### config.mk
export PLATFORM = ihp-sg13g2
export DESIGN_NAME = usb_fs_rx_line_flat
export DESIGN_NICKNAME = d
export VERILOG_FILES = /design/src/rtl/usb_fs_pkg.sv /design/src/rtl/usb_fs_rx_line_if.sv /design/src/rtl/usb_fs_rx_dpll.sv /design/src/rtl/usb_fs_rx_line.sv /design/src/flat_wrapper.sv
export SDC_FILE = /design/constraint.sdc
export NUM_CORES = 1
export LEC_CHECK = 0
export BUFFER_PORTS_ARGS = -buffer_cell sg13g2_buf_2
export CORE_ASPECT_RATIO = 0.5
export CORE_MARGIN = 20
export CORE_UTILIZATION = 32
export DETAILED_ROUTE_END_ITERATION = 12
export GPL_ROUTABILITY_DRIVEN = 0
export GPL_TIMING_DRIVEN = 0
export PLACE_DENSITY = 0.61
export SYNTH_ARGS = -nofsm -noshare
export SYNTH_HDL_FRONTEND = slang
export SYNTH_HIERARCHICAL = 1
export SYNTH_SLANG_ARGS = --single-unit
export TNS_END_PERCENT = 50
### constraint.sdc
create_clock -name clk -period 1.35 [get_ports clk]
set_input_delay 0.0675 -clock clk [delete_from_list [all_inputs] [get_ports clk]]
set_output_delay 0.0675 -clock clk [all_outputs]
set_load 0.005 [all_outputs]
### src/rtl/usb_fs_pkg.sv
// Shared definitions for the full-speed USB receive line decoder:
// line-state encodings, receiver state enum and framing constants.
package usb_fs_pkg;

    // Line state as {dp, dn} after synchronization.
    typedef enum logic [1:0] {
        LS_SE0 = 2'b00,
        LS_K   = 2'b01,
        LS_J   = 2'b10,
        LS_SE1 = 2'b11
    } line_state_t;

    typedef enum logic [1:0] {
        RX_IDLE     = 2'd0,
        RX_DATA     = 2'd1,
        RX_WAIT_EOP = 2'd2
    } rx_state_t;

    // Sync pattern as it appears in the shift register (newest bit at the MSB):
    // seven 0s followed by a 1.
    localparam logic [7:0] SYNC_PATTERN = 8'b1000_0000;

    // Number of consecutive 1s after which the transmitter inserts a 0.
    localparam logic [2:0] STUFF_LIMIT = 3'd6;

    // NRZI: no transition between samples means a 1.
    function automatic logic nrzi_decode(input line_state_t cur, input line_state_t prev);
        return (cur == prev);
    endfunction

endpackage

### src/rtl/usb_fs_rx_line_if.sv
// Signal bundle between the line mux / top level and the packet receiver.
// The decoder is the master: it consumes the line values and produces the
// framed byte stream.
interface usb_fs_rx_line_if;
    logic       rx_en;
    logic       dp_rx;
    logic       dn_rx;
    logic       pkt_start;
    logic [7:0] data;
    logic       data_valid;
    logic       pkt_end;
    logic       stuff_err;
    logic       eop_err;

    modport master (
        input  rx_en, dp_rx, dn_rx,
        output pkt_start, data, data_valid, pkt_end, stuff_err, eop_err
    );

    modport slave (
        output rx_en, dp_rx, dn_rx,
        input  pkt_start, data, data_valid, pkt_end, stuff_err, eop_err
    );
endinterface

### src/rtl/usb_fs_rx_dpll.sv
// Input synchronizer, line-state decode and 4x oversampling DPLL.
// Produces a one-clock sample strobe near the middle of each bit cell and
// the line state held for that bit.
module usb_fs_rx_dpll
    import usb_fs_pkg::*;
#(
    parameter int SYNC_STAGES = 2   // must be at least 2
) (
    input  logic        clk,
    input  logic        reset_n,
    input  logic        dp_rx_i,
    input  logic        dn_rx_i,
    output logic        strobe_o,
    output line_state_t sample_o
);

    logic [SYNC_STAGES-1:0] dp_sync_q;
    logic [SYNC_STAGES-1:0] dn_sync_q;
    line_state_t            raw_state;
    line_state_t            line_q, line_d;
    logic [1:0]             phase_q, phase_d;

    // Synchronizer chains; reset to the idle J level so no false SE0 appears.
    always_ff @(posedge clk or negedge reset_n) begin
        if (!reset_n) begin
            dp_sync_q <= '1;
            dn_sync_q <= '0;
        end else begin
            dp_sync_q <= {dp_sync_q[SYNC_STAGES-2:0], dp_rx_i};
            dn_sync_q <= {dn_sync_q[SYNC_STAGES-2:0], dn_rx_i};
        end
    end

    // Decode line state (SE1 keeps the previous state) and realign the phase on any change.
    always_comb begin
        raw_state = line_state_t'({dp_sync_q[SYNC_STAGES-1], dn_sync_q[SYNC_STAGES-1]});
        line_d    = (raw_state == LS_SE1) ? line_q : raw_state;
        phase_d   = (line_d != line_q) ? 2'd0 : phase_q + 2'd1;
    end

    // Line state and free-running phase counter registers.
    always_ff @(posedge clk or negedge reset_n) begin
        if (!reset_n) begin
            line_q  <= LS_J;
            phase_q <= 2'd0;
        end else begin
            line_q  <= line_d;
            phase_q <= phase_d;
        end
    end

    // Phase 2 lands two clocks after the edge, i.e. mid-cell for 3..5 clock bits.
    assign strobe_o = (phase_q == 2'd2);
    assign sample_o = line_q;

endmodule

### src/rtl/usb_fs_rx_line.sv
// Full-speed USB receive line decoder: NRZI decode, sync detection,
// bit unstuffing, byte assembly and EOP detection on top of the DPLL.
module usb_fs_rx_line
    import usb_fs_pkg::*;
#(
    parameter int SYNC_STAGES = 2
) (
    input  logic             clk,
    input  logic             reset_n,
    usb_fs_rx_line_if.master rx_if
);

    // The sync shift register idles at all ones: an all-zero value would let a
    // single idle 1 look like a complete sync pattern.
    localparam logic [7:0] SHREG_IDLE = 8'hFF;

    logic        strobe;
    line_state_t sample;

    rx_state_t   state_q, state_d;
    line_state_t prev_q, prev_d;
    logic [7:0]  shreg_q, shreg_d;
    logic [7:0]  byte_q, byte_d;
    logic [7:0]  data_q, data_d;
    logic [2:0]  ones_q, ones_d;
    logic [2:0]  bitcnt_q, bitcnt_d;
    logic        se0_q, se0_d;
    logic        pkt_start_q, pkt_start_d;
    logic        data_valid_q, data_valid_d;
    logic        pkt_end_q, pkt_end_d;
    logic        stuff_err_q, stuff_err_d;
    logic        eop_err_q, eop_err_d;
    logic        dec_bit;
    logic [7:0]  shreg_shift;

    usb_fs_rx_dpll #(
        .SYNC_STAGES (SYNC_STAGES)
    ) u_dpll (
        .clk      (clk),
        .reset_n  (reset_n),
        .dp_rx_i  (rx_if.dp_rx),
        .dn_rx_i  (rx_if.dn_rx),
        .strobe_o (strobe),
        .sample_o (sample)
    );

    // Next-state logic: NRZI decode, sync search, unstuffing, byte assembly, EOP.
    always_comb begin
        state_d      = state_q;
        prev_d       = prev_q;
        shreg_d      = shreg_q;
        byte_d       = byte_q;
        data_d       = data_q;
        ones_d       = ones_q;
        bitcnt_d     = bitcnt_q;
        se0_d        = se0_q;
        pkt_start_d  = 1'b0;
        data_valid_d = 1'b0;
        pkt_end_d    = 1'b0;
        stuff_err_d  = 1'b0;
        eop_err_d    = 1'b0;
        dec_bit      = nrzi_decode(sample, prev_q);
        shreg_shift  = {dec_bit, shreg_q[7:1]};

        if (!rx_if.rx_en) begin
            // Receiver disabled (we are transmitting): abort any packet and park.
            if (state_q != RX_IDLE) begin
                pkt_end_d = 1'b1;
                eop_err_d = 1'b1;
            end
            state_d = RX_IDLE;
            prev_d  = LS_J;
            shreg_d = SHREG_IDLE;
            se0_d   = 1'b0;
        end else if (strobe) begin
            prev_d = sample;
            case (state_q)
                RX_IDLE: begin
                    if (sample == LS_SE0) begin
                        shreg_d = SHREG_IDLE;
                    end else if (shreg_shift == SYNC_PATTERN) begin
                        pkt_start_d = 1'b1;
                        state_d     = RX_DATA;
                        shreg_d     = SHREG_IDLE;
                        ones_d      = 3'd1;   // last sync bit is a 1
                        bitcnt_d    = 3'd0;
                        se0_d       = 1'b0;
                    end else begin
                        shreg_d = shreg_shift;
                    end
                end
                RX_DATA: begin
                    if (sample == LS_SE0) begin
                        se0_d = 1'b1;
                    end else if (se0_q && sample == LS_J) begin
                        pkt_end_d = 1'b1;
                        eop_err_d = (bitcnt_q != 3'd0);
                        state_d   = RX_IDLE;
                        se0_d     = 1'b0;
                    end else begin
                        se0_d = 1'b0;
                        if (ones_q == STUFF_LIMIT) begin
                            if (!dec_bit) begin
                                ones_d = 3'd0;        // stuffed 0, dropped
                            end else begin
                                stuff_err_d = 1'b1;
                                state_d     = RX_WAIT_EOP;
                            end
                        end else begin
                            byte_d   = {dec_bit, byte_q[7:1]};
                            ones_d   = dec_bit ? ones_q + 3'd1 : 3'd0;
                            bitcnt_d = bitcnt_q + 3'd1;   // wraps to 0 after the 8th bit
                            if (bitcnt_q == 3'd7) begin
                                data_d       = byte_d;
                                data_valid_d = 1'b1;
                            end
                        end
                    end
                end
                RX_WAIT_EOP: begin
                    if (sample == LS_SE0) begin
                        se0_d = 1'b1;
                    end else if (se0_q && sample == LS_J) begin
                        pkt_end_d = 1'b1;
                        state_d   = RX_IDLE;
                        se0_d     = 1'b0;
                    end else begin
                        se0_d = 1'b0;
                    end
                end
                default: begin
                    state_d = RX_IDLE;
                end
            endcase
        end
    end

    // State, datapath and registered output flags.
    always_ff @(posedge clk or negedge reset_n) begin
        if (!reset_n) begin
            state_q      <= RX_IDLE;
            prev_q       <= LS_J;
            shreg_q      <= SHREG_IDLE;
            byte_q       <= 8'h00;
            data_q       <= 8'h00;
            ones_q       <= 3'd0;
            bitcnt_q     <= 3'd0;
            se0_q        <= 1'b0;
            pkt_start_q  <= 1'b0;
            data_valid_q <= 1'b0;
            pkt_end_q    <= 1'b0;
            stuff_err_q  <= 1'b0;
            eop_err_q    <= 1'b0;
        end else begin
            state_q      <= state_d;
            prev_q       <= prev_d;
            shreg_q      <= shreg_d;
            byte_q       <= byte_d;
            data_q       <= data_d;
            ones_q       <= ones_d;
            bitcnt_q     <= bitcnt_d;
            se0_q        <= se0_d;
            pkt_start_q  <= pkt_start_d;
            data_valid_q <= data_valid_d;
            pkt_end_q    <= pkt_end_d;
            stuff_err_q  <= stuff_err_d;
            eop_err_q    <= eop_err_d;
        end
    end

    assign rx_if.pkt_start  = pkt_start_q;
    assign rx_if.data       = data_q;
    assign rx_if.data_valid = data_valid_q;
    assign rx_if.pkt_end    = pkt_end_q;
    assign rx_if.stuff_err  = stuff_err_q;
    assign rx_if.eop_err    = eop_err_q;

endmodule

### src/flat_wrapper.sv
// flat-port wrapper written by rule: the top's interface ports become plain ports
module usb_fs_rx_line_flat import usb_fs_pkg::*;
#(
    parameter int SYNC_STAGES = 2
)
  (clk, reset_n, rx_if_rx_en, rx_if_dp_rx, rx_if_dn_rx, rx_if_pkt_start, rx_if_data, rx_if_data_valid, rx_if_pkt_end, rx_if_stuff_err, rx_if_eop_err);
  usb_fs_rx_line_if rx_if_i ();
  input  logic clk;
  input  logic reset_n;
  input wire logic [$bits(rx_if_i.rx_en)-1:0] rx_if_rx_en;
  input wire logic [$bits(rx_if_i.dp_rx)-1:0] rx_if_dp_rx;
  input wire logic [$bits(rx_if_i.dn_rx)-1:0] rx_if_dn_rx;
  output wire logic [$bits(rx_if_i.pkt_start)-1:0] rx_if_pkt_start;
  output wire logic [$bits(rx_if_i.data)-1:0] rx_if_data;
  output wire logic [$bits(rx_if_i.data_valid)-1:0] rx_if_data_valid;
  output wire logic [$bits(rx_if_i.pkt_end)-1:0] rx_if_pkt_end;
  output wire logic [$bits(rx_if_i.stuff_err)-1:0] rx_if_stuff_err;
  output wire logic [$bits(rx_if_i.eop_err)-1:0] rx_if_eop_err;
  assign rx_if_i.rx_en = rx_if_rx_en;
  assign rx_if_i.dp_rx = rx_if_dp_rx;
  assign rx_if_i.dn_rx = rx_if_dn_rx;
  assign rx_if_pkt_start = rx_if_i.pkt_start;
  assign rx_if_data = rx_if_i.data;
  assign rx_if_data_valid = rx_if_i.data_valid;
  assign rx_if_pkt_end = rx_if_i.pkt_end;
  assign rx_if_stuff_err = rx_if_i.stuff_err;
  assign rx_if_eop_err = rx_if_i.eop_err;
  usb_fs_rx_line #(.SYNC_STAGES(SYNC_STAGES)) u_core (.clk(clk), .reset_n(reset_n), .rx_if(rx_if_i));
endmodule
After elaboration in Yosys (flattened, before gate mapping)

Cells that the tools add are included.

Add/subtract/negate cells: 3
Multiply operators: 0
Divide/modulo/power cells: 0
$lt $le $gt $ge: 0
Equality and inequality tests: 26
Shifts and indexed selects: 0
Muxes and demuxes: 70
Bitwise gates (word level): 3
Reductions and logical operators: 14

Operators by type and width:

| cell                | number |
|---|---|
| $mux 8              | 5 |
| $mux 3              | 12 |
| $mux 1              | 35 |
| $mux 2              | 14 |
| $reduce_and 8->1    | 3 |
| $ne 3x3->1 const B  | 4 |
| $pmux 3 s2          | 2 |
| $ne 3x2->1 const B  | 3 |
| $eq 2x2->1 const B  | 4 |
| $eq 8x8->1 const B  | 1 |
| $ne 2x2->1 const B  | 4 |
| $ne 4x2->1 const B  | 2 |
| $reduce_and 7->1    | 1 |
| $add 3x1->3 const B | 2 |
| $eq 3x3->1 const B  | 2 |
| $ne 2x1->1 const B  | 3 |
| $pmux 2 s3          | 1 |
| $reduce_and 6->1    | 1 |
| $logic_not 2->1     | 2 |
| $reduce_and 4->1    | 1 |
| $reduce_bool 2->1   | 2 |
| $not 1->1           | 3 |
| $reduce_bool 3->1   | 1 |
| $add 2x1->2 const B | 1 |
| other kinds (7)     | 7 |

Register bits after elaboration: 48
Bits in latches: 0
Memory bits (writable): 0
Bits in read-only memories: 0
Input bits: 5
Output and inout bits: 13
Memories kept: 0

Depth between registers and ports, before layout

Gate-level depths: netlist of run 1.

Word-level depth: 8
Depth in mapped cells: 7
Gate-level depth less buffers: 6

Modules after synthesis

The synthesis of run 1 kept the hierarchy.

Modules (own cells, without submodules):

| module         | instances | cells each | area each (um2) | seq. area each (um2) |
|---|---|---|---|---|
| usb_fs_rx_line | 1         | 178        | 3343.9          | 1861.6 |
| usb_fs_rx_dpll | 1         | 23         | 544.3           | 391.9 |

Least setup slack after synthesis of run 1

OpenSTA, ideal clock, no wires.

Path kind: reg2reg
From: register u_core.u_dpll.line_q[1] (netlist: u_core/u_dpll/sample_o[1])
To: register u_core.data_q[7] (netlist: u_core/rx_if.data[7])
Library setup time: 0.122 ns
Arrival: 1.071 ns
Required time: 1.228 ns
Path slack: 0.157 ns
Cell stages (with the launch flop): 8
Buffers on the path: 2
Period minus slack after synthesis: 1.193 ns
Path through: dfrbpq_1 inv_1 a21oi_1 nor4_2 buf_8 and4_1 buf_8 mux2_1

Word-level cells in the longest chain between the ends: 4
Elaborated cells on any way between the ends: 7

Ends and longest elaborated chain:

| element                    | RTL line              | source |
|---|---|---|
| start: declaration         | usb_fs_rx_dpll.sv:20  | `line_state_t line_q, line_d;` |
| start signal: assignment   | usb_fs_rx_dpll.sv:47  | `line_q <= line_d;` |
| $eq 2x2->1                 | usb_fs_rx_line.sv:95  | `end else if (se0_q && sample == LS_J) begin` |
| $logic_and 1x1->1          | usb_fs_rx_line.sv:95  |  |
| $not 1->1 (no line)        | --                    |  |
| $reduce_and 7->1 (no line) | --                    |  |
| end signal: assignment     | usb_fs_rx_line.sv:159 | `data_q <= data_d;` |
| end: declaration           | usb_fs_rx_line.sv:24  | `logic [7:0] data_q, data_d;` |

Several ways; a longest one is shown, not always the timed one.
A chain may end at the register's enable or synchronous reset.

Worst setup path after layout of run 1

From: register u_core.u_dpll.phase_q[1]
To: register u_core.data_q[7] (netlist: u_core/rx_if.data[7])

Word-level cells in the longest chain between the ends: 2

Ends and longest elaborated chain:

| element                    | RTL line             | source |
|---|---|---|
| start: declaration         | usb_fs_rx_dpll.sv:21 | `logic [1:0] phase_q, phase_d;` |
| start signal: assignment   | usb_fs_rx_dpll.sv:48 | `phase_q <= phase_d;` |
| $eq 2x2->1                 | usb_fs_rx_dpll.sv:53 | `assign strobe_o = (phase_q == 2'd2);` |
| named net u_core.strobe    | usb_fs_rx_line.sv:17 | `logic strobe;` |
| $reduce_and 7->1 (no line) | --                   |  |

The timed path passes the listed nets, and every way through them passes these cells.

==> qor.yml, run 1 <==
grt_max_degree: 9
core.rowCount: 19
critPathKind: "flop to flop"
drc: 0
crit_path_start: "u_core/u_dpll/phase_q[1]"
multi_input_area_um2: 1420
syn_area_um2: 3890
drt_iter0_drc: 74
fin_crit_sh_pct: 90.4
syn_nets: 206
yosysTopAreaCellShare_pct: 58.0
antenna_left: 0
synth-xor-area-share_pct: 1.12
antennaDiodeCount: 0
dpl.hpwl_um: 4420
synthSimpleGateAreaFrac_pct: 16.8
clockBufferDepth: 2
fill_cells: 697
min_from: "rx_if_rx_en"
worstSetupStartpointType: "flop"
slew_violations: 0
grt_use_total_pct: 3.87
synthMuxAreaShare_pct: 7.33
num_io_pins: 18
vias: 1539
leakagePower_nw: 440
routedWlPerCell_um: 24.1
regArea_um2: 2260
viasPerCell: 6.08
slew_headroom_pct: 89.3
yosys_warnings: 5
ys_ff_latch: 46
cp.required_ns: 1.41
cap_violations: 0
drive_gt1_share_pct: 22.5
area_growth_pct: 15.3
fanout_violations: 0
place_area_um2: 4150
well_tap_count: 0
vdd_drop_max_uv: 6010
clock_sinks: 46
fin_skew_ns: 0.00141
cts_tree: "built"
yosysSeqAreaShare_pct: 58.0
grt_overflow: 0
setup_viol: 0
rsz0062_at_grt: "false"
stdcell_area_um2: 4480
grt_pass1_vias: 1651
synth_comb_area_leader: "simple AND/OR/NAND/NOR gates"
start_util_pct: 34.8
die_h_um: 118
synth_compound_area_share_pct: 10.4
yosysTopAreaCell: "dfrbpq_1"
htreeDepth: 3
antenna_found_initial: 0
path_clk_slew_ns: 0.03
synthDistinctLibCells: 34
cp_max_fo: 8
clockRootBuffer: "buf_8"
final_util_pct: 40.1
insertion_delay_ns: 0.17
endpoint_kind: "flop"
r2r_start: "u_core/u_dpll/phase_q[1]"
grt_pass1_wl_um: 10200
core_um2: 11200
wirelength_um: 6090
fmax_mhz: 819
worstHoldPathType: "primary input to flop"
die_w_um: 196
drtPass1Iterations: 4
powerDensity_nw_per_um2: 640
final_common_cell: "dfrbpq_1"
synth_area_leaders: "dfrbpq_1 (58%), a21oi_1 (4.0%), o21ai_1 (4.0%)"
whs_ns: 0.0941
hold_viol_final: 0
synthCells: 201
layout_common_cells: "dfrbpq_1 (43), buf_1 (23), inv_1 (21)"
cts_buffers: 9
fin_crit_ns: 1.22
fp.dieArea_um2: 23100
portBuffers: 17
final_nets: 258
status: "finished clean"
worstMarginPinSlew_ns: 0.269
arrival_ns: 1.28
syn_avg_cell_area_um2: 19.3
## cells in the mapped netlist
library cell / n
inv_1: 20
nand2b_1: 2
a22oi_1: 1
nand2b_2: 1
nand3_1: 9
a21o_1: 2
o21ai_1: 17
dfrbpq_1: 46
mux2_2: 7
buf_1: 2
nand4_1: 1
or2_2: 1
or3_1: 3
nor2b_1: 2
nor3_1: 9
nand3b_1: 1
mux2_1: 8
buf_16: 1
or2_1: 2
nor4_1: 1
nand2_1: 18
buf_8: 3
xor2_1: 1
and4_1: 1
xnor2_1: 2
nor4_2: 1
buf_2: 1
a21oi_1: 17
a221oi_1: 2
nor2_1: 10
nor3_2: 2
and2_1: 1
or4_1: 4
a21oi_2: 2
## flip-flops by register name (all words and copies together) (netlist names), 2 cells and up
signal and count:
u_core/u_dpll/dp_sync_q 2, u_core/shreg_q 7, u_core/u_dpll/sample_o 2, u_core/ones_q 3
u_core/rx_if.data 8, u_core/bitcnt_q 3, u_core/prev_q 2, u_core/state_q 2
u_core/u_dpll/phase_q 2, u_core/u_dpll/dn_sync_q 2, u_core/byte_q 7
## cell type report
type | instances | share of cell area [%]
Inverter | 20 | 2.55
Timing Repair Buffer | 43 | 8.94
Clock buffer | 9 | 4.73
Multi-Input combinational cell | 128 | 31.6
Clock inverter | 2 | 0.243
Buffer | 5 | 1.58
Sequential cell | 46 | 50.4
## power breakdown
part	total (mW)	internal (mW)	switching, mW
Combinational	0.164	0.0628	0.101
Clock	0.827	0.494	0.333
Sequential	1.88	1.86	0.0151
Total	2.87	2.42	0.449
## critical path, cell delays in order (launching register included)
cell and delay [ns]:
dfrbpq_2 0.18, nor2b_2 0.12, nand2_2 0.07, nor4_2 0.17
buf_8 0.11, and4_2 0.18, buf_8 0.10, mux2_1 0.16
## cell families (layout without fill, tap and decap cells)
| family | Yosys count | in the layout |
|---|---|---|
| mux | 15 | 15 |
| simple gates | 69 | 69 |
| xor+xnor | 3 | 3 |
| buf+inv | 27 | 79 |
| compound gates | 41 | 41 |
| flops | 46 | 46 |
## routing by layer
metal	GRT usage (%)	vias to the layer above	routed length (µm)
Metal1	-	835	-
Metal2	9.55	690	3260
Metal3	6.34	14	2790
Metal4	0	0	41
Metal5	0	-	0
## what timing repair did
action | 4_1_cts | 5_1_grt
gates resized for setup | 15 | 9
pin swaps | 2 | 4
setup endpoints to repair | 21 | 25
endpoints found under the hold margin | 2 | 0
setup buffers | 4 | 6
hold buffers | 2 | 0
## final timing paths
path | slack, ns | to | cells after the start
max in group asynchronous | 0.62 | u_core/prev_q[0] | 4
min reg2reg | 0.19 | u_core/u_dpll/dn_sync_q[1] | 0
min | 0.09 | u_core/rx_if.pkt_end | 2
max | 0.13 | u_core/rx_if.data[7] | 7
min in group asynchronous | 0.19 | u_core/u_dpll/phase_q[1] | 2
max reg2reg | 0.13 | u_core/rx_if.data[7] | 7
## through the flow
step           power [mW]  setup TNS [ns]  worst slack, ns  cells
6_report             2.87               0            0.130    253
5_1_grt              2.97               0           0.0461    253
4_1_cts              2.87               0           0.0230    248
3_5_place_dp         2.03           -5.15           -0.582    233
3_3_place_gp         2.01               0           0.0425    218
2_1_floorplan        1.97               0            0.157    201
Note: power is estimated with default switching activity, not from simulation.
==> run 2, diff against run 1 <==
- CORE_ASPECT_RATIO: 0.5 -> unset
- CORE_UTILIZATION: 32 -> 58
- PLACE_DENSITY: 0.61 -> 0.93
==> run 2 against run 1 <==
Net effect: clock-buffer cell count unchanged; routed wire length increased by 4.0%; non-clock buffer count decreased by 2; core utilization increased by 31 points; sequential share of layout area increased by 1.2 points; worst setup slack got worse by 0.042 ns; maximum frequency decreased by 3.3%; final area decreased by 2.3%; hold slack got worse by 0.038 ns; via count increased by 7.1%; clock power decreased by 35%; sequential power about the same; highest routed layer unchanged.
==> qor.yml, run 2 (synthesis results as in run 1) <==
well_tap_count: 0  # unchanged
cap_violations: 0  # unchanged
endpoint_kind: "flop"
grt_max_degree: 9  # unchanged
fin_crit_ns: 1.26  # +0.0420 ns
cp.required_ns: 1.44  # +0.03 ns
clockRootBuffer: "buf_4"
vdd_drop_max_uv: 4950  # -18%
core.rowCount: 20  # +1
clockBufferDepth: 2  # unchanged
setup_viol: 0  # unchanged
start_util_pct: 63.0  # +28 points
grt_pass1_vias: 1650  # -0.061%
drc: 0  # unchanged
critPathKind: "flop to flop"
cts_buffers: 9  # unchanged
core_um2: 6170  # -45%
p_total_mw: 2.57  # -11%
fp.dieArea_um2: 14900  # -36%
leakagePower_nw: 142  # -68%
area_growth_pct: 12.6
rsz0062_at_grt: "false"
fin_crit_sh_pct: 93.5  # +3.1 points
drtPass1Iterations: 4  # unchanged
stdcell_area_um2: 4380  # -2.3%
final_nets: 256  # -0.78%
metal4_length_um: 283  # +590%
dpl.hpwl_um: 4500  # +1.7%
vias: 1648  # +7.1%
status: "finished clean"
cts_tree: "built"
cp_max_fo: 8  # unchanged
antenna_found_initial: 0  # unchanged
grt_use_total_pct: 6.42  # +2.5 points
drive_gt1_share_pct: 22.3  # -0.22 points
die_w_um: 122  # -38%
worstMarginPinSlew_ns: 0.263  # -0.00666 ns
insertion_delay_ns: 0.23  # +0.06 ns
hold_viol_final: 0  # unchanged
routedWlPerCell_um: 25.2  # +4.9%
slew_headroom_pct: 89.5  # +0.27 points
num_io_pins: 18  # unchanged
arrival_ns: 1.36  # +0.08 ns
powerDensity_nw_per_um2: 586  # -8.4%
whs_ns: 0.0558  # -0.0383 ns
slew_violations: 0  # unchanged
antennaDiodeCount: 0  # unchanged
htreeDepth: 3  # unchanged
die_h_um: 122  # +3.3%
viasPerCell: 6.57  # +7.9%
drt_iter0_drc: 137  # +85%
largest_register_ffs: 8  # unchanged
grt_pass1_wl_um: 10500  # +2.8%
fin_skew_ns: 0.00784  # +0.00643 ns
path_clk_slew_ns: 0.05  # +0.02 ns
final_common_cell: "dfrbpq_1"
clock_sinks: 46  # unchanged
layout_common_cells: "dfrbpq_1 (43), inv_1 (21), buf_1 (20)"
grt_overflow: 0  # unchanged
place_area_um2: 4150  # unchanged
antenna_left: 0  # unchanged
final_util_pct: 71.0  # +31 points
wirelength_um: 6340  # +4.0%
portBuffers: 17  # unchanged
dp_slack_ns: -0.561  # +0.0211 ns
fin_ws_ns: 0.0877  # -0.0420 ns
wl_metal2_um: 3540  # +8.7%
routed-wl-metal3_um: 2510  # -10%
worstHoldPathType: "primary input to flop"
fanout_violations: 0  # unchanged
worstSetupStartpointType: "flop"
fmax_mhz: 792  # -3.3%
## run 2: layout make-up
| type | instances | area, µm² |
|---|---|---|
| clock buffer | 9 | 131 |
| clock inverter | 2 | 10.9 |
| timing repair buffer | 41 | 388 |
| sequential | 46 | 2260 |
| fill | 254 | 1790 |
| buffer | 5 | 70.8 |
| inverter | 20 | 111 |
| multi-input combinational | 128 | 1410 |
## run 2: per-stage QoR
stage | std cells | TNS (ns)
floorplan | 201 | 0
global placement | 218 | 0
detailed placement | 233 | -4.81
CTS | 248 | 0
global route | 251 | 0
finish | 251 | 0
## run 2: per-layer routing
metal	GRT usage [%]	part of all wire [%]
Metal4	0	4.5
Metal5	0	0
Metal3	9.31	40
Metal2	17.3	56
## run 2: worst max-delay path: stages, from the launching register on
cell and delay (ns):
dfrbpq_1 0.19, buf_4 0.12, xor2_1 0.08, or4_1 0.21
buf_1 0.13, and2_1 0.14, o21ai_1 0.14, nand3_1 0.12
## run 2: worst paths after layout
kind                                                  from                          to  slack (ns)  cells after the start
worst max register to register   u_core/u_dpll/sample_o[0]          u_core/bitcnt_q[0]        0.09                      7
max in group asynchronous                          reset_n                u_core/se0_q        0.71                      4
min in group asynchronous                          reset_n      u_core/rx_if.stuff_err        0.28                      3
worst min-delay path                           rx_if_rx_en        u_core/rx_if.eop_err        0.06                      2
worst min register to register  u_core/u_dpll/dn_sync_q[0]  u_core/u_dpll/dn_sync_q[1]        0.20                      0
worst max-delay path             u_core/u_dpll/sample_o[0]          u_core/bitcnt_q[0]        0.09                      7
## run 2: power by group
group,internal (mW),switching [mW]
sequential,1.85,0.0132
combinational,0.0592,0.102
clock,0.249,0.288
## run 2: what timing repair did
action	CTS	global route
resized for setup	14	8
setup buffers	4	4
hold buffers	2	0
pin swaps	2	4
setup endpoints to repair	22	20
endpoints found under the hold margin	2	0
==> run 3, diff against run 2 <==
- CORE_ASPECT_RATIO: unset -> 0.5
- CORE_UTILIZATION: 58 -> 41
- PLACE_DENSITY: 0.93 -> 0.72
==> run 3 against run 2 <==
Net effect: combinational power is 7% lower; clock skew is 0.0013 ns lower; maximum frequency is 1.8% higher; die area is 30% higher; power is 0.35% lower; non-clock buffer count is 2 lower; flip-flop and latch count stayed put; critical path depth stayed put; worst setup slack better by 0.023 ns; core utilization is 22 points lower; register-to-register slack better by 0.02 ns.
==> qor.yml, run 3 (synthesis results as in run 1) <==
vdd_drop_max_uv: 7210  # +46%
drc: 0  # unchanged
fmax_mhz: 807  # +1.8%
cts_buffers: 9  # unchanged
min_from: "rx_if_rx_en"
worstHoldPathType: "primary input to flop"
dpl.hpwl_um: 4370  # -2.8%
area_growth_pct: 12.1
slew_headroom_pct: 89.2  # -0.38 points
portBuffers: 17  # unchanged
cp_max_fo: 8  # unchanged
multi_input_area_um2: 1400  # -0.26%
setup_tns_ns: 0  # unchanged
p_total_mw: 2.56  # -0.35%
endpoint_kind: "flop"
fin_cells: 249  # -0.80%
holdPathEnd: "u_core/rx_if.eop_err"
hold_depth: 2  # unchanged
fin_crit_ns: 1.24  # -0.0228 ns
regArea_um2: 2260  # about the same
final_common_cell: "dfrbpq_1"
fin_crit_sh_pct: 91.8  # -1.7 points
fp.dieArea_um2: 19300  # +30%
setup_viol: 0  # unchanged
antenna_found_initial: 0  # unchanged
r2r_slack_ns: 0.11  # +0.02 ns
worstSetupStartpointType: "flop"
fanout_violations: 0  # unchanged
layout_common_cells: "dfrbpq_1 (44), buf_2 (23), inv_1 (21)"
fin_skew_ns: 0.00654  # -0.00130 ns
arrival_ns: 1.34  # -0.02 ns
slew_violations: 0  # unchanged
critPathKind: "flop to flop"
status: "finished clean"
cp.required_ns: 1.45  # about the same
post-place-cells: 232  # -0.43%
vias: 1569  # -4.8%
grt_overflow: 0  # unchanged
clockBufferDepth: 2  # unchanged
core.rowCount: 17  # -15%
rsz0062_at_grt: "false"
cts_tree: "built"
path_clk_slew_ns: 0.04  # about the same
htreeDepth: 3  # unchanged
cap_violations: 0  # unchanged
start_util_pct: 44.1  # -19 points
final_nets: 254  # -0.78%
well_tap_count: 0  # unchanged
antennaDiodeCount: 0  # unchanged
num_io_pins: 18  # unchanged
powerDensity_nw_per_um2: 587  # +0.11%
drt_iter0_drc: 110  # -20%
leakagePower_nw: 304  # +110%
worst-r2r-cell-count: 7  # unchanged
core_um2: 8820  # +43%
final_util_pct: 49.4  # -22 points
drive_gt1_share_pct: 22.9  # +0.58 points
grt_pass1_wl_um: 9810  # -6.2%
grt_use_total_pct: 4.39  # -2.0 points
clock_sinks: 46  # unchanged
antenna_left: 0  # unchanged
die_w_um: 178  # +46%
whs_ns: 0.0465  # -0.00930 ns
die_h_um: 109  # -11%
hold_viol_final: 0  # unchanged
rr_endpoint: "u_core/bitcnt_q[2]"
largest_register_ffs: 8  # unchanged
viasPerCell: 6.30  # -4.0%
wirelength_um: 5930  # -6.5%
grt_pass1_vias: 1638  # -0.73%
fill_cells: 489  # +93%
clockRootBuffer: "buf_4"
r2r_start: "u_core/u_dpll/sample_o[0]"
routedWlPerCell_um: 23.8  # -5.8%
insertion_delay_ns: 0.23  # about the same
grt_max_degree: 9  # unchanged
drtPass1Iterations: 4  # unchanged
worstMarginPinSlew_ns: 0.272  # +0.00943 ns
crit_path_start: "u_core/u_dpll/sample_o[0]"
## run 3: layout make-up
type / count / area share (%)
Timing Repair Buffer: 39 / 8.53
Buffer: 5 / 1.67
Clock inverter: 2 / 0.250
Sequential cell: 46 / 51.8
Multi-Input combinational cell: 128 / 32.2
Clock buffer: 9 / 3.00
Inverter: 20 / 2.54
## run 3: worst max-delay path by stage
| stage | to | slack, ns | depth (start not counted) |
|---|---|---|---|
| after floorplan | u_core/rx_if.data[7] | 0.16 | 7 |
| after global placement | u_core/rx_if.data[7] | 0.05 | 7 |
| after detailed placement | u_core/rx_if.data[5] | -0.55 | 10 |
| after CTS | u_core/rx_if.data[7] | 0.03 | 8 |
| after global routing | u_core/bitcnt_q[2] | 0.006 | 7 |
| final | u_core/bitcnt_q[2] | 0.11 | 7 |
## run 3: worst max-delay path: stages, from the launching register on
cell and delay, ns:
dfrbpq_1 0.19, buf_2 0.12, xor2_1 0.16, or4_1 0.24, buf_2 0.11, and2_1 0.11
nor2_1 0.10, a22oi_1 0.09
## run 3: metrics by stage
stage | instance area (µm²) | setup WS [ns]
floorplan | 3890 | 0.157
global placement | 4040 | 0.0504
detailed placement | 4140 | -0.550
CTS | 4380 | 0.0349
global route | 4360 | 0.00599
finish | 4360 | 0.110
## run 3: timing repair
| item | CTS | global route |
|---|---|---|
| setup endpoints to repair | 19 | 23 |
| pin swaps | 2 | 3 |
| endpoints found under the hold margin | 2 | 0 |
| hold buffers | 2 | 0 |
| setup buffers | 6 | 1 |
| gates resized for setup | 14 | 8 |
## run 3: power by group
group | total, mW | internal [mW] | switching (mW)
logic | 0.149 | 0.0534 | 0.0955
registers | 1.87 | 1.85 | 0.0137
clock network | 0.541 | 0.250 | 0.292
## run 3: metal layers
metal / vias up / track usage (%) / wire length (µm)
Metal1: 827 / - / -
Metal2: 712 / 11.3 / 3280
Metal3: 30 / 6.75 / 2500
Metal4: 0 / 0 / 144
Metal5: - / 0 / 0
